<file path="src/rtl/rover_nav_pkg.sv">
// Purpose : Shared definitions for the rover navigation sequencer.
//           Holds the H-bridge direction codes, the FSM state encoding
//           and the line-sensor steering decode.
// Contents: FWD / SPIN_L / SPIN_R / OFF motor codes,
//           nav_state_e (IDLE, FOLLOW, CONE_TURN, JCT_TURN, STOP),
//           nav_steer() steering map for the active-low line sensors.
package rover_nav_pkg;

  localparam logic [3:0] FWD    = 4'b0110;
  localparam logic [3:0] SPIN_L = 4'b1010;
  localparam logic [3:0] SPIN_R = 4'b0101;
  localparam logic [3:0] OFF    = 4'b0000;

  typedef enum logic [2:0] {
    IDLE      = 3'd0,
    FOLLOW    = 3'd1,
    CONE_TURN = 3'd2,
    JCT_TURN  = 3'd3,
    STOP      = 3'd4
  } nav_state_e;

  // Sensors are active low {left,mid,right}. Only the three classified
  // shapes pick a new direction; anything else keeps the previous code,
  // so feeding the result back into last_code leaves it unchanged.
  function automatic logic [3:0] nav_steer(input logic [2:0] induct,
                                           input logic [3:0] last_code);
    logic [3:0] code;
    case (induct)
      3'b101:         code = FWD;
      3'b001, 3'b011: code = SPIN_L;
      3'b100, 3'b110: code = SPIN_R;
      default:        code = last_code;
    endcase
    return code;
  endfunction

endpackage

</file>
<file path="src/rtl/rover_nav_if.sv">
// Purpose : Sensor-in / motor-out bundle of the navigation sequencer.
// Signals : run, induct[2:0], proxim, red      (sensor side, into sequencer)
//           motor_in[3:0], motor_en[1:0],
//           nav_state[2:0], cone_seen, fault   (driver side, out of sequencer)
// Modports: master - rover harness driving sensors and reading motors
//           slave  - the sequencer itself
interface rover_nav_if;
  logic       run;
  logic [2:0] induct;
  logic       proxim;
  logic       red;
  logic [3:0] motor_in;
  logic [1:0] motor_en;
  logic [2:0] nav_state;
  logic       cone_seen;
  logic       fault;

  modport master (
    output run, induct, proxim, red,
    input  motor_in, motor_en, nav_state, cone_seen, fault
  );

  modport slave (
    input  run, induct, proxim, red,
    output motor_in, motor_en, nav_state, cone_seen, fault
  );
endinterface

</file>
<file path="src/rtl/rover_nav_debounce.sv">
// Purpose : Two-flop synchronizer plus stability filter for one
//           asynchronous sensor pin.
// Ports   : clk   in  system clock
//           rst   in  synchronous active-high reset
//           din   in  raw asynchronous input
//           level out accepted (debounced) level
//           rise  out one-cycle pulse when level goes 0->1
//           fall  out one-cycle pulse when level goes 1->0
// A new level is accepted once the synchronized input has differed from
// the current level for DEBOUNCE_CYC consecutive cycles.
module rover_nav_debounce #(
  parameter int DEBOUNCE_CYC = 1000
) (
  input  logic clk,
  input  logic rst,
  input  logic din,
  output logic level,
  output logic rise,
  output logic fall
);

  localparam int              CW       = $clog2(DEBOUNCE_CYC + 1);
  localparam logic [CW-1:0]   CNT_LAST = CW'(DEBOUNCE_CYC - 1);

  logic          sync1_r;
  logic          sync2_r;
  logic [CW-1:0] cnt_r;

  // Synchronize, count stable differing cycles, accept and pulse edges.
  always_ff @(posedge clk) begin
    if (rst) begin
      sync1_r <= 1'b0;
      sync2_r <= 1'b0;
      cnt_r   <= '0;
      level   <= 1'b0;
      rise    <= 1'b0;
      fall    <= 1'b0;
    end else begin
      sync1_r <= din;
      sync2_r <= sync1_r;
      rise    <= 1'b0;
      fall    <= 1'b0;
      if (sync2_r != level) begin
        if (cnt_r >= CNT_LAST) begin
          level <= sync2_r;
          rise  <= sync2_r;
          fall  <= ~sync2_r;
          cnt_r <= '0;
        end else begin
          cnt_r <= cnt_r + CW'(1);
        end
      end else begin
        cnt_r <= '0;
      end
    end
  end

endmodule

</file>
<file path="src/rtl/rover_nav_sequencer.sv">
// Purpose : Registered navigation FSM between the rover's raw sensor pins
//           and its two motor H-bridges: line following, timed 180-degree
//           cone turns, alternating branch choice at red junctions and a
//           lost-line fault stop.
// Ports   : clk  in  system clock
//           rst  in  synchronous active-high reset
//           nav  rover_nav_if.slave
//                  run, induct[2:0], proxim, red           (inputs)
//                  motor_in[3:0], motor_en[1:0], nav_state[2:0],
//                  cone_seen, fault                        (registered outputs)
// Build option: ROVER_NAV_PWM_EN - when defined, motor_en in FOLLOW is
//           gated by a free-running PWM counter (turns stay at full 11);
//           when undefined the PWM parameters are unused.
module rover_nav_sequencer
  import rover_nav_pkg::*;
#(
  parameter int DEBOUNCE_CYC     = 1000,
  parameter int TURN_MIN_CYC     = 50000,
  parameter int LOST_TIMEOUT_CYC = 2000000,
  parameter int PWM_PERIOD       = 256,
  parameter int PWM_DUTY         = 192
) (
  input logic       clk,
  input logic       rst,
  rover_nav_if.slave nav
);

  localparam int                TURN_W    = $clog2(TURN_MIN_CYC + 1);
  localparam logic [TURN_W-1:0] TURN_LOAD = TURN_W'(TURN_MIN_CYC);
  localparam int                LOST_W    = $clog2(LOST_TIMEOUT_CYC + 1);
  localparam logic [LOST_W-1:0] LOST_MAX  = LOST_W'(LOST_TIMEOUT_CYC);
  localparam logic [LOST_W-1:0] LOST_LAST = LOST_W'(LOST_TIMEOUT_CYC - 1);

  logic              run_s1_r;
  logic              run_s2_r;
  logic [2:0]        induct_s1_r;
  logic [2:0]        induct_s2_r;

  nav_state_e        state_r;
  logic [3:0]        motor_in_r;
  logic [1:0]        motor_en_r;
  logic              cone_seen_r;
  logic              fault_r;
  logic              dir_toggle_r;
  logic [3:0]        last_r;
  logic [TURN_W-1:0] turn_cnt_r;
  logic [LOST_W-1:0] lost_cnt_r;
  logic [LOST_W-1:0] lost_next_s;

  logic              proxim_level_s;
  logic              proxim_rise_s;
  logic              proxim_fall_s;
  logic              red_level_s;
  logic              red_rise_s;
  logic              red_fall_s;
  logic              unused_s;

  logic [3:0]        steer_s;
  logic              lost_hit_s;
  logic [1:0]        follow_en_s;

  rover_nav_debounce #(.DEBOUNCE_CYC(DEBOUNCE_CYC)) u_db_proxim (
    .clk   (clk),
    .rst   (rst),
    .din   (nav.proxim),
    .level (proxim_level_s),
    .rise  (proxim_rise_s),
    .fall  (proxim_fall_s)
  );

  rover_nav_debounce #(.DEBOUNCE_CYC(DEBOUNCE_CYC)) u_db_red (
    .clk   (clk),
    .rst   (rst),
    .din   (nav.red),
    .level (red_level_s),
    .rise  (red_rise_s),
    .fall  (red_fall_s)
  );

  // Only the edges of the debounced inputs drive the FSM.
  assign unused_s = ^{proxim_level_s, proxim_fall_s, red_level_s};

  // Two-flop synchronizers for run and the line sensors.
  always_ff @(posedge clk) begin
    if (rst) begin
      run_s1_r    <= 1'b0;
      run_s2_r    <= 1'b0;
      induct_s1_r <= 3'b111;
      induct_s2_r <= 3'b111;
    end else begin
      run_s1_r    <= nav.run;
      run_s2_r    <= run_s1_r;
      induct_s1_r <= nav.induct;
      induct_s2_r <= induct_s1_r;
    end
  end

`ifdef ROVER_NAV_PWM_EN
  localparam int               PWM_W    = $clog2(PWM_PERIOD + 1);
  localparam logic [PWM_W-1:0] PWM_LAST = PWM_W'(PWM_PERIOD - 1);
  localparam logic [PWM_W-1:0] PWM_HIGH = PWM_W'(PWM_DUTY);

  logic [PWM_W-1:0] pwm_cnt_r;

  // Free-running PWM period counter, 0..PWM_PERIOD-1.
  always_ff @(posedge clk) begin
    if (rst) begin
      pwm_cnt_r <= '0;
    end else if (pwm_cnt_r >= PWM_LAST) begin
      pwm_cnt_r <= '0;
    end else begin
      pwm_cnt_r <= pwm_cnt_r + PWM_W'(1);
    end
  end

  assign follow_en_s = (pwm_cnt_r < PWM_HIGH) ? 2'b11 : 2'b00;
`else
  localparam int PWM_UNUSED = PWM_PERIOD + PWM_DUTY;

  assign follow_en_s = 2'b11;
`endif

  assign steer_s    = nav_steer(induct_s2_r, last_r);
  // The cycle that would make the count reach the timeout is the fault cycle.
  assign lost_hit_s = (induct_s2_r == 3'b111) && (lost_cnt_r >= LOST_LAST);

  // Consecutive all-off-line cycles while following; saturates, never wraps.
  always_comb begin
    lost_next_s = '0;
    if ((state_r == FOLLOW) && (induct_s2_r == 3'b111)) begin
      if (lost_cnt_r != LOST_MAX) begin
        lost_next_s = lost_cnt_r + LOST_W'(1);
      end else begin
        lost_next_s = lost_cnt_r;
      end
    end else begin
      lost_next_s = '0;
    end
  end

  // Navigation FSM with all outputs registered alongside the state.
  always_ff @(posedge clk) begin
    if (rst) begin
      state_r      <= IDLE;
      motor_in_r   <= OFF;
      motor_en_r   <= 2'b00;
      cone_seen_r  <= 1'b0;
      fault_r      <= 1'b0;
      dir_toggle_r <= 1'b0;
      last_r       <= FWD;
      turn_cnt_r   <= '0;
      lost_cnt_r   <= '0;
    end else if (!run_s2_r) begin
      // cone_seen and dir_toggle deliberately survive a run drop.
      state_r    <= IDLE;
      motor_in_r <= OFF;
      motor_en_r <= 2'b00;
      fault_r    <= 1'b0;
      turn_cnt_r <= '0;
      lost_cnt_r <= '0;
    end else begin
      lost_cnt_r <= lost_next_s;
      case (state_r)
        IDLE: begin
          state_r    <= FOLLOW;
          motor_in_r <= steer_s;
          last_r     <= steer_s;
          motor_en_r <= follow_en_s;
          fault_r    <= 1'b0;
        end
        FOLLOW: begin
          if (proxim_rise_s) begin
            // A coincident red edge is dropped: no toggle, no junction.
            state_r     <= CONE_TURN;
            motor_in_r  <= SPIN_L;
            motor_en_r  <= 2'b11;
            cone_seen_r <= 1'b1;
            turn_cnt_r  <= TURN_LOAD;
          end else if (red_rise_s) begin
            dir_toggle_r <= ~dir_toggle_r;
            if (cone_seen_r) begin
              // Branch side follows the freshly flipped toggle value.
              state_r    <= JCT_TURN;
              motor_in_r <= (~dir_toggle_r) ? SPIN_R : SPIN_L;
              motor_en_r <= 2'b11;
              turn_cnt_r <= TURN_LOAD;
            end else begin
              motor_in_r <= steer_s;
              last_r     <= steer_s;
              motor_en_r <= follow_en_s;
            end
          end else if (lost_hit_s) begin
            state_r    <= STOP;
            motor_in_r <= OFF;
            motor_en_r <= 2'b00;
            fault_r    <= 1'b1;
            if (red_fall_s) begin
              cone_seen_r <= 1'b0;
            end
          end else begin
            motor_in_r <= steer_s;
            last_r     <= steer_s;
            motor_en_r <= follow_en_s;
            if (red_fall_s) begin
              cone_seen_r <= 1'b0;
            end
          end
        end
        CONE_TURN, JCT_TURN: begin
          // Sensor edges are ignored during a cone turn; a junction turn
          // still honours the red falling edge.
          if ((state_r == JCT_TURN) && red_fall_s) begin
            cone_seen_r <= 1'b0;
          end
          if ((turn_cnt_r == '0) && (induct_s2_r == 3'b101)) begin
            state_r    <= FOLLOW;
            motor_in_r <= steer_s;
            last_r     <= steer_s;
            motor_en_r <= follow_en_s;
          end else if (turn_cnt_r != '0) begin
            turn_cnt_r <= turn_cnt_r - TURN_W'(1);
          end else begin
            turn_cnt_r <= '0;
          end
        end
        STOP: begin
          // Only run=0 or rst leaves STOP.
          motor_in_r <= OFF;
          motor_en_r <= 2'b00;
          fault_r    <= 1'b1;
          if (red_fall_s) begin
            cone_seen_r <= 1'b0;
          end
        end
        default: begin
          state_r    <= IDLE;
          motor_in_r <= OFF;
          motor_en_r <= 2'b00;
          fault_r    <= 1'b0;
        end
      endcase
    end
  end

  assign nav.motor_in  = motor_in_r;
  assign nav.motor_en  = motor_en_r;
  assign nav.nav_state = state_r;
  assign nav.cone_seen = cone_seen_r;
  assign nav.fault     = fault_r;

endmodule

</file>
<file path="src/flat_wrapper.sv">
// flat-port wrapper written by rule: the top's interface ports become plain ports
module rover_nav_sequencer_flat import rover_nav_pkg::*;
#(
  parameter int DEBOUNCE_CYC     = 1000,
  parameter int TURN_MIN_CYC     = 50000,
  parameter int LOST_TIMEOUT_CYC = 2000000,
  parameter int PWM_PERIOD       = 256,
  parameter int PWM_DUTY         = 192
)
  (clk, rst, nav_run, nav_induct, nav_proxim, nav_red, nav_motor_in, nav_motor_en, nav_nav_state, nav_cone_seen, nav_fault);
  rover_nav_if nav_i ();
  input logic clk;
  input logic rst;
  input wire logic [$bits(nav_i.run)-1:0] nav_run;
  input wire logic [$bits(nav_i.induct)-1:0] nav_induct;
  input wire logic [$bits(nav_i.proxim)-1:0] nav_proxim;
  input wire logic [$bits(nav_i.red)-1:0] nav_red;
  output wire logic [$bits(nav_i.motor_in)-1:0] nav_motor_in;
  output wire logic [$bits(nav_i.motor_en)-1:0] nav_motor_en;
  output wire logic [$bits(nav_i.nav_state)-1:0] nav_nav_state;
  output wire logic [$bits(nav_i.cone_seen)-1:0] nav_cone_seen;
  output wire logic [$bits(nav_i.fault)-1:0] nav_fault;
  assign nav_i.run = nav_run;
  assign nav_i.induct = nav_induct;
  assign nav_i.proxim = nav_proxim;
  assign nav_i.red = nav_red;
  assign nav_motor_in = nav_i.motor_in;
  assign nav_motor_en = nav_i.motor_en;
  assign nav_nav_state = nav_i.nav_state;
  assign nav_cone_seen = nav_i.cone_seen;
  assign nav_fault = nav_i.fault;
  rover_nav_sequencer #(.DEBOUNCE_CYC(DEBOUNCE_CYC), .TURN_MIN_CYC(TURN_MIN_CYC), .LOST_TIMEOUT_CYC(LOST_TIMEOUT_CYC), .PWM_PERIOD(PWM_PERIOD), .PWM_DUTY(PWM_DUTY)) u_core (.clk(clk), .rst(rst), .nav(nav_i));
endmodule
</file>
<file path="config.mk">
export PLATFORM = asap7
export DESIGN_NAME = rover_nav_sequencer_flat
export DESIGN_NICKNAME = d
export VERILOG_FILES = /design/src/rtl/rover_nav_pkg.sv /design/src/rtl/rover_nav_if.sv /design/src/rtl/rover_nav_debounce.sv /design/src/rtl/rover_nav_sequencer.sv /design/src/flat_wrapper.sv
export SDC_FILE = /design/constraint.sdc
export NUM_CORES = 1
export LEC_CHECK = 0
export BUFFER_PORTS_ARGS = -buffer_cell BUFx2_ASAP7_75t_R
export CAP_MARGIN = 20
export CORE_MARGIN = 1.5
export CORE_UTILIZATION = 40
export CORNER = BC
export CTS_BUF_LIST = BUFx4_ASAP7_75t_R BUFx8_ASAP7_75t_R
export DETAILED_ROUTE_END_ITERATION = 12
export MAX_ROUTING_LAYER = M5
export SLEW_MARGIN = 25
export SYNTH_ARGS = -nofsm -noshare
export SYNTH_HDL_FRONTEND = slang
export SYNTH_HIERARCHICAL = 1
export SYNTH_MINIMUM_KEEP_SIZE = 0
export SYNTH_SLANG_ARGS = --single-unit
</file>
<file path="constraint.sdc">
# times in ps, capacitances in fF
create_clock -name clk -period 475 [get_ports clk]
set_clock_uncertainty 20 [all_clocks]
set_input_delay 95 -clock clk [delete_from_list [all_inputs] [get_ports clk]]
set_output_delay 95 -clock clk [all_outputs]
set_load 1 [all_outputs]
</file>
# Word-level counts from Yosys, hierarchy flattened
# Cells that the tools add are included.
# op_classes
n_addsub	4
n_mul	0
div_mod_pow	0
magnitude_cmp	3
eq_ne	26
shifts	0
muxes	39
bitwise	11
n_reduce_logical	27
# op_table
cell	n
16-bit two-way mux	5
4-bit two-way mux	10
4-bit case mux with 3 select lines	3
16-bit case mux with 2 select lines	1
21-bit by 1-bit adder with 21-bit output (second input constant)	1
21-bit >= comparator (second input constant)	1
21-bit != test (second input constant)	1
10-bit by 1-bit adder with 10-bit output (second input constant)	2
10-bit >= comparator (second input constant)	2
4-bit AND reduction	5
16-bit zero test	1
16-bit nonzero test	1
16-bit by 1-bit subtractor with 16-bit output (second input constant)	1
3-bit == test (second input constant)	5
3-bit two-way mux	5
3-bit OR reduction	5
3-bit != test (second input constant)	4
3-bit case mux with 4 select lines	1
1-bit NOT	11
3-bit by 2-bit == test with 1-bit output (second input constant)	3
2-bit two-way mux	4
4-bit by 3-bit != test with 1-bit output (second input constant)	2
2-bit OR reduction	4
1-bit two-way mux	7
13 further kinds	25
# word_totals
regBits	90
latchBits	0
ramBits	0
rom_bits	0
output_inout_bits	11
elab_cells	134
n_memories	0

# Depth between registers and ports, before layout
# Gate-level depths: netlist (run 1).
# logic_depth
depth_word	7
depth_mapped	9

# Cells and area by module
# The synthesis (run 1) kept the hierarchy.
# by_module_without_submodules
module	instances	cells_per_inst	area_each_um2	seq_area_each_um2
rover_nav_sequencer	1	355	45.665	17.496
rover_nav_debounce	2	63	9.317	4.374

# Worst setup path before layout (run 1)
# Ideal clock, no wire load.
# synth_timing
path_kind	reg2reg
start	register u_core.lost_cnt_r[0]
end	register u_core.lost_cnt_r[20]
setup_ps	14.9
arrival_ps	241.7
required_ps	440.1
setup_slack_ps	198.3
path_stages_with_launch	7
n_path_buf	0
synth_period_minus_slack_ps	276.7
path_cell_list	DFFHQNx1 > OR5x1 > OR5x1 > OR5x1 > OR3x1 > XOR2x2 > AND2x4
# synth_between
elab_chain_len	1
elab_cells_between_ends	2
cone_classes	1 x add/sub; 1 x eq/ne
# synth_lines
item	line_no	rtl
from (decl)	rover_nav_sequencer.sv:47	logic [LOST_W-1:0] lost_cnt_r;
from (signal assigned)	rover_nav_sequencer.sv:162	lost_cnt_r <= lost_next_s;
21-bit by 1-bit adder with 21-bit output / 21-bit != test (equally long branches)	rover_nav_sequencer.sv:132, rover_nav_sequencer.sv:131	
# Several ways; a longest one is shown, not always the timed one.
# A chain may end at the register's enable or synchronous reset.

# Final worst setup path (run 1)
# layout_timing
start	register u_core.turn_cnt_r[0]
end	register u_core.turn_cnt_r[3]
# layout_between
elab_chain_len	4
elab_cells_between_ends	9
cone_classes	1 x add/sub; 1 x eq/ne; 3 x mux; 4 x reduce/logical
# layout_lines
item	line_no	rtl
from (decl)	rover_nav_sequencer.sv:46	logic [TURN_W-1:0] turn_cnt_r;
from (signal assigned)	rover_nav_sequencer.sv:221	turn_cnt_r <= turn_cnt_r - TURN_W'(1);
16-bit by 1-bit subtractor with 16-bit output (tied with other cells)	rover_nav_sequencer.sv:221	
16-bit two-way mux / 1-bit logical AND (equally long branches)	rover_nav_sequencer.sv:220, rover_nav_sequencer.sv:215	
16-bit two-way mux / 2-bit != test (equally long branches)	-	
16-bit case mux with 2 select lines / 4-bit AND reduction (equally long branches)	-	
# Several ways; a longest one is shown, not always the timed one. The select of a mux whose other input is x is not followed.

==> metrics.txt, run 1 <==
CTS root buf=BUFx4; ant diodes=0; CP endpoint kind=flop; Filler cells=between 700 and 800; post-route cell area=about 68 sq um; outcome=completed; FP Rows=46; Leak=roughly 42 nW; Antenna Nets Post-Route=0; Clock Pin Slew Worst Setup and Hold Paths=22 ps; R2R cell count=6; post-place setup slack=around 170 ps; Crit path largest cell delay=60 ps; Worst path slowest cell=DFFHQNx1; number of remaining DRC errors=0; CTS Buffer Depth=2; RSZ-0062 raised after global routing=false; mean post-synth cell area=~0.13 sq um; average vias per placed instance=~7.1; reg2reg start=u_core/turn_cnt_r[0]; critical path depth in cells=6; Final #Nets=491; IO Pins=19; first-pass GRT wire length=~1700 microns; worst setup slack after layout=roughly 170 ps; largest net degree at the start of global routing=21; critical path, cell by cell=AND5x2, AND4x1, OA211x2, NOR2x1, OA211x2, AOI211x1; Initial DRC Count=116; Area growth syn-to-layout=6.60%; TritonCTS clock tree=built; Wirelength per Cell=about 1.8 microns; placed instance area=around 66 sq um; cell mode on critical path=OA211x2; Pre-antenna DRT Iters=4; critical path peak fanout=13; Die Width=between 15 and 20 microns; hold buffers post-CTS=0; final setup vio count=0; WHS Endpoint=u_core/induct_s2_r[1]; Max Fclk=approximately 3300 MHz; final count of hold timing violations=0; CP Buf/Inv Count=0; grt total ovfl=0; min-delay src=u_core/induct_s1_r[1]; Warnings, synthesis=35; Hold Slack=approximately 11 ps; Worst EP required=roughly 490 ps; vias after detailed routing=4144; Max-slew headroom=0.658; fin. max-slew vios=0; overall die height=between 15 and 20 microns; GRT Overall Usage=0.0690; power per standard cell area=~7000 nW/um^2; worst hold stages=1; post-DP HPWL=733 microns; clock period minus worst slack=approximately 300 ps; R2R Setup Slk=roughly 170 ps; Setup CP Type=reg -> reg; count of input and output buffers=18; TritonCTS buffer count=9; share of cells above drive strength 1=0.295; Worst EP arrival=about 320 ps; CTS-repair resized insts=0; drt total wl=1030 microns; GPL Wtd Cong=about 0.57; clock latency on the worst-skew pair=51 ps; reg2reg end=u_core/turn_cnt_r[3]; core area=156 sq um; Cell Area, Synth=roughly 64 sq um; Synth Instances=476; worst ir drop on vdd=1830 uV; CTS sink count=around 90; vias in the first global route=between 3000 and 4000; Max Cap Viol=0; CTS H-tree depth=3; Final Cycle Share=0.641; Die ar.=about 240 sq um; nets in the synthesized netlist=484; Initial Util=0.408; Setup Fix Bufs, Post-CTS=0; Worst-Margin Slew=110 ps; Setup crit start kind=flop; HP Class=reg -> reg; Sum Neg Setup Slack=0 ps; delay-heaviest family, CP=simple AND/OR/NAND/NOR gates
==> cells in the final DEF (no fill, tap or decap), types with 10 or more instances in the layout <==
cell type and instances:
XOR2x2 12, NOR2x1 15, BUFx4 10, OR5x1 10
AOI21x1 15, DFFHQNx1 89, BUFx2 18, OR2x2 27
INVx1 40, AND4x2 10, AND3x1 41, OA21x2 18
OA211x2 14, OAI21x1 19, AND4x1 13, AND2x2 21
AO21x1 21, OR3x1 18, NAND2x1 30
==> flip-flops by register name (all words and copies together), names as in the netlist, 3 cells and up <==
register	cells
u_core/nav.motor_in	4
u_core/last_r	4
u_core/u_db_red/cnt_r	10
u_core/u_db_proxim/cnt_r	10
u_core/lost_cnt_r	21
u_core/nav.nav_state	3
u_core/turn_cnt_r	16
u_core/induct_s2_r	3
u_core/induct_s1_r	3
==> power breakdown <==
group          internal (mW)  switching [mW]  total [mW]
combinational        0.00930         0.00999      0.0193
clock                 0.0608           0.109       0.170
sequential             0.283         0.00259       0.286
total                  0.353           0.122       0.475
==> per-layer routing <==
layer	track usage	vias to the layer above	wire length, microns
M5	0.0178	0	30
M3	0.106	172	510
M2	0.116	2242	420
M4	0.0189	24	70
M7	-	-	0
M1	-	1706	-
M6	-	0	0
==> metrics by stage <==
stage / utilization / total power [mW] / cells
finish: 0.435 / 0.475 / 580
global placement: 0.422 / 0.317 / 564
detailed placement: 0.422 / 0.317 / 564
global route: 0.435 / 0.490 / 580
CTS: 0.435 / 0.479 / 580
floorplan: - / 0.314 / 476
==> final cells by class <==
class                   instances  area (sq um)  area share
well taps                      92          2.68      0.0395
clock buffers                  10          1.02      0.0150
inverters                      40          1.75      0.0257
repair buffers                 18          1.31      0.0193
multi-input cells             325          34.3       0.504
flip-flops and latches         89          26.0       0.382
clock inverters                 6          1.02      0.0150
==> worst max path at each step <==
stage | startpoint | end | slack, ps
floorplan | u_core/lost_cnt_r[0] | u_core/lost_cnt_r[20] | 198
global placement | rst | u_core/lost_cnt_r[0] | 170
detailed placement | rst | u_core/lost_cnt_r[0] | 169
CTS | u_core/turn_cnt_r[0] | u_core/turn_cnt_r[3] | 171
global route | u_core/turn_cnt_r[0] | u_core/turn_cnt_r[3] | 163
finish | u_core/turn_cnt_r[0] | u_core/turn_cnt_r[3] | 171
(Power assumes the default switching activity.)
==> run 2: changes to the inputs <==
clock period = 270 ps   (was 475 ps; I/O delays follow)
==> metrics.txt, run 2 (synthesis gave the netlist of run 1 again) <==
Max-slew headroom=0.760 (+0.103); CTS root buf=BUFx4; Area growth syn-to-layout=10.4%; total chip power=0.822 mW (+73%); worst ir drop on vdd=3540 uV (+93%); number of remaining DRC errors=0 (unchanged); Pre-antenna DRT Iters=4 (unchanged); final count of hold timing violations=0 (unchanged); Filler cells=783 (+4.3%); vias after detailed routing=4184 (+0.97%); Critical Path Sink=u_core/turn_cnt_r[1]; final setup vio count=0 (unchanged); final core occ=0.451 (+0.0154); Die ar.=244 sq um (unchanged); Antenna Nets Post-Route=0 (unchanged); Die Width=15.6 microns (unchanged); CTS-repair resized insts=0 (unchanged); core area=156 sq um (unchanged); RSZ-0062 raised after global routing=false; HP Class=in -> reg; critical path peak fanout=10 (-3); clock latency on the worst-skew pair=49 ps (-2 ps); max FFs per register=21 (unchanged); drt total wl=1080 microns (+4.6%); crit path from=u_core/turn_cnt_r[6]; CTS sink count=89 (unchanged); reg2reg start=u_core/turn_cnt_r[6]; Wirelength per Cell=1.76 microns (-1.2%); R2R cell count=7 (+1); largest registers=u_core/lost_cnt_r x21, u_core/turn_cnt_r x16; worst setup slack after layout=20.2 ps (-150 ps); vias in the first global route=4112 (+6.1%); GPL Wtd Cong=0.582 (+2.4%); outcome=completed; Worst-Margin Slew=76.7 ps (-32.9 ps); Leak=46.1 nW (+9.9%); Max Fclk=4000 MHz (+22%); largest net degree at the start of global routing=20 (-4.8%); CTS Buffer Depth=2 (unchanged); Final #Nets=526 (+7.1%); TritonCTS buffer count=9 (unchanged); clock period minus worst slack=250 ps (-54.6 ps); CTS H-tree depth=3 (unchanged); Sum Neg Setup Slack=0 ps (unchanged); count of input and output buffers=18 (unchanged); most common cell after layout, fill and taps aside=DFFHQNx1; first-pass GRT wire length=1820 microns (+5.2%); Biggest register=u_core/lost_cnt_r; post-place setup slack=19.8 ps (-149 ps); Initial Util=0.408 (unchanged); post-DP HPWL=799 microns (+9.0%); GRT Overall Usage=0.0725 (+0.00345); grt total ovfl=0 (unchanged); Clock Pin Slew Worst Setup and Hold Paths=20 ps (-3 ps); FP Rows=46 (unchanged); Setup Fix Bufs, Post-CTS=0 (unchanged); Worst EP required=286 ps (-207 ps); Setup crit start kind=flop; average vias per placed instance=6.81 (-4.6%); TritonCTS clock tree=built; R2R Setup Slk=20 ps (-150 ps); reg2reg end=u_core/turn_cnt_r[1]; overall die height=15.6 microns (unchanged); min-delay src=nav_proxim; fin. max-slew vios=0 (unchanged); ant diodes=0 (unchanged); Setup CP Type=reg -> reg; share of cells above drive strength 1=0.341 (+0.0459); Initial DRC Count=109 (-6.0%); Max Cap Viol=0 (unchanged); CP endpoint kind=flop; Final Cycle Share=0.925 (+0.284); power per standard cell area=11700 nW/um^2 (+67%); Worst EP arrival=266 ps (-56 ps); IO Pins=19 (unchanged); most frequent cells in the layout=DFFHQNx1 (89), AND3x1 (41), INVx1 (40); hold buffers post-CTS=7 (+7)
## run 2: cell count changes in the layout (fill, tap and decap cells not counted), sizes merged
cell and change:
BUF +36, CKINVDC -2
## run 2: worst max-delay path: stages, from the launching register on
cell	delay, ps
DFFHQNx1	49
AND3x1	32
AND4x1	27
OA211x2	25
NOR2x1	29
BUFx3	27
AO21x1	19
AOI21x1	8
## run 2: worst min-delay path by stage
stage	endpoint	slack, ps	depth (start not counted)
final	u_core/u_db_proxim/sync1_r	7	3
after global routing	u_core/u_db_proxim/sync1_r	3	3
after CTS	u_core/u_db_red/sync1_r	4	3
after detailed placement	u_core/induct_s2_r[0]	11	1
after global placement	u_core/induct_s2_r[1]	11	1
after floorplan	u_core/induct_s2_r[0]	10	1
## run 2: where the power goes
| group | switching (mW) | internal (mW) |
|---|---|---|
| Clock | 0.173 | 0.108 |
| Sequential | 0.00392 | 0.498 |
| Combinational | 0.0193 | 0.0190 |
| Total | 0.197 | 0.625 |
## run 2: area by class of cell
type                       count  area [sq um]  area share
tap                           92          2.68      0.0381
inverter                      40          1.75      0.0248
timing repair buffer          53          4.27      0.0607
sequential                    89          26.0       0.369
clock inverter                 4         0.365     0.00518
multi-input combinational    325          34.3       0.487
clock buffer                  11          1.12      0.0159
## run 2: through the flow
| stage | hold WS (ps) | cells | instance area, sq um |
|---|---|---|---|
| after floorplan | 10.4 | 476 | 63.8 |
| after global placement | 10.6 | 592 | 68.4 |
| after detailed placement | 10.9 | 592 | 68.4 |
| after CTS | 4.17 | 614 | 70.4 |
| after global routing | 3.16 | 614 | 70.4 |
| final | 6.86 | 614 | 70.4 |
## run 2: metal layers
metal  GRT usage  up-vias  share of wire  wire, microns
M7             -        -              0              0
M6             -        0              0              0
M5        0.0168        0          0.024             26
M4        0.0181       22          0.045             49
M3         0.114      106           0.50            542
M2         0.122     2281           0.43            460
M1             -     1775              -              -
==> run 3: changes to the inputs <==
CORE_MARGIN = 2.5   (was 1.5)
==> metrics.txt, run 3 (synthesis gave the netlist of run 1 again) <==
fin. max-slew vios=0 (unchanged); GRT Overall Usage=0.0559 (-0.0166); Max Fclk=3960 MHz (-1.2%); WHS Endpoint=u_core/u_db_proxim/sync1_r; post-place setup slack=15.3 ps (-4.47 ps); most frequent cells in the layout=DFFHQNx1 (89), AND3x1 (41), INVx1 (40); Setup crit start kind=flop; Initial Util=0.408 (unchanged); Sum Neg Setup Slack=0 ps (unchanged); CTS sink count=89 (unchanged); Final #Nets=525 (-0.19%); Max Cap Viol=0 (unchanged); share of cells above drive strength 1=0.338 (-0.00253); post-route cell area=70.3 sq um (-0.17%); CTS H-tree depth=3 (unchanged); Initial DRC Count=125 (+15%); core area=156 sq um (unchanged); cell mode on critical path=OR5x1; power per standard cell area=11700 nW/um^2 (about the same); final setup vio count=0 (unchanged); Comb pwr share=0.046 (about the same); worst setup slack after layout=17.3 ps (-2.91 ps); Int Pwr=0.625 mW (about the same); clock power share=0.341 (about the same); register area=26.0 sq um (unchanged); CTS-repair resized insts=0 (unchanged); average vias per placed instance=6.89 (+1.2%); critical path peak fanout=3 (-7); Wirelength per Cell=1.75 microns (-0.60%); grt total ovfl=0 (unchanged); footprint of the multi-input gates=34.3 sq um (unchanged); Crit path largest cell delay=44 ps (-5 ps); Worst EP required=291 ps (+5 ps); CTS root buf=BUFx4; clock period minus worst slack=253 ps (+2.91 ps); vias in the first global route=3903 (-5.1%); CTS Buffer Depth=2 (unchanged); R2R Setup Slk=17 ps (-3 ps); Leak=45.9 nW (-0.34%); RSZ-0062 raised after global routing=false; ant diodes=0 (unchanged); min-delay src=nav_proxim; overall die height=17.6 microns (+13%); Worst path slowest cell=DFFHQNx1; most common cell after layout, fill and taps aside=DFFHQNx1; outcome=completed; vias after detailed routing=4219 (+0.84%); Worst-Margin Slew=77.0 ps (+0.378 ps); IO Pins=19 (unchanged); Worst EP arrival=274 ps (+8 ps); count of input and output buffers=18 (unchanged); Flop pwr share=0.613 (+0.002); Die Width=17.6 microns (+13%); TritonCTS buffer count=9 (unchanged); Clock Pin Slew Worst Setup and Hold Paths=20 ps (about the same); post-DP HPWL=798 microns (about the same); sw power=0.196 mW (-0.37%); FP Rows=46 (unchanged); largest registers=u_core/lost_cnt_r x21, u_core/turn_cnt_r x16; Setup CP Type=reg -> reg; Max-slew headroom=0.759 (-0.00118); Filler cells=754 (-3.7%); clock latency on the worst-skew pair=49 ps (about the same); CP endpoint kind=flop; number of remaining DRC errors=0 (unchanged); Pre-antenna DRT Iters=3 (-1); delay-heaviest family, CP=simple AND/OR/NAND/NOR gates; max FFs per register=21 (unchanged); drt total wl=1070 microns (-0.93%); Area growth syn-to-layout=10.2%; final count of hold timing violations=0 (unchanged); worst hold stages=3 (unchanged); first-pass GRT wire length=1760 microns (-3.2%); worst ir drop on vdd=3190 uV (-9.9%); Biggest register=u_core/lost_cnt_r; Sw Share=0.239 (-0.000504); CP Buf/Inv Count=0 (-1); placed instance area=68.3 sq um (-0.13%); critical path, cell by cell=OR5x1, OR5x1, OR5x1, OR3x1, XOR2x2, AND2x4; Antenna Nets Post-Route=0 (unchanged); HP Class=in -> reg; reg2reg start=u_core/lost_cnt_r[4]; largest net degree at the start of global routing=16 (-20%); TritonCTS clock tree=built; final core occ=0.450 (-0.000746); R2R cell count=6 (-1); Final Cycle Share=0.936 (+0.0108); Die ar.=311 sq um (+27%); reg2reg end=u_core/lost_cnt_r[20]; GPL Wtd Cong=0.610 (+4.8%)
[run 3: cell types whose count changed in the layout (fill, tap and decap cells not counted), sizes merged]
cell  previous run  this run
BUF             64        62
[run 3: final cells by class]
class / count / share of cell area
Inverter: 40 / 0.0249
Clock buffer: 10 / 0.0156
Multi-Input combinational cell: 325 / 0.487
Sequential cell: 89 / 0.369
Tap cell: 92 / 0.0382
Clock inverter: 4 / 0.00519
Timing Repair Buffer: 52 / 0.0595
[run 3: power groups by stage]
| stage | registers [mW] | logic (mW) | clock network (mW) |
|---|---|---|---|
| after floorplan | 0.522 | 0.0297 | 0 |
| after global placement | 0.523 | 0.0360 | 0 |
| after global routing | 0.503 | 0.0401 | 0.300 |
| after CTS | 0.503 | 0.0384 | 0.287 |
| final | 0.503 | 0.0381 | 0.280 |
| after detailed placement | 0.523 | 0.0361 | 0 |
[run 3: worst max path at each step]
stage                         startpoint                     to  slack (ps)  cells after the start
finish              u_core/lost_cnt_r[4]  u_core/lost_cnt_r[20]          17                      6
global route        u_core/lost_cnt_r[4]  u_core/lost_cnt_r[20]          13                      6
floorplan           u_core/lost_cnt_r[0]  u_core/lost_cnt_r[20]          -7                      6
CTS                 u_core/lost_cnt_r[4]  u_core/lost_cnt_r[20]          18                      6
global placement    u_core/lost_cnt_r[4]  u_core/lost_cnt_r[20]          18                      6
detailed placement  u_core/lost_cnt_r[4]  u_core/lost_cnt_r[20]          15                      6
[run 3: worst reg2reg max path, stage by stage (launching register included)]
cell	delay, ps
DFFHQNx1	44
OR5x1	40
OR5x1	40
OR5x1	37
OR3x1	26
XOR2x2	26
AND2x4	13
[run 3: metal layers]
layer  GRT usage  routed length [microns]  vias to the layer above
M3        0.0842                      518                      128
M1             -                        -                     1772
M4        0.0204                       70                       22
M7             -                        0                        -
M2        0.0928                      456                     2297
M5        0.0112                       22                        0
M6             -                        0                        0
[run 3: timing repair]
| action | in CTS | in global routing |
|---|---|---|
| setup endpoints to repair | 0 | 0 |
| hold buffers | 7 | 0 |
| setup buffers | 0 | 0 |
| hold endpoints to repair | 8 | 0 |
[run 3: through the flow]
stage | hold slack [ps] | total power, mW | instances
2_1_floorplan | 10.4 | 0.552 | 476
3_3_place_gp | 10.5 | 0.559 | 591
3_5_place_dp | 10.6 | 0.559 | 591
4_1_cts | 4.08 | 0.828 | 612
5_1_grt | 2.77 | 0.843 | 612
6_report | 6.16 | 0.821 | 612
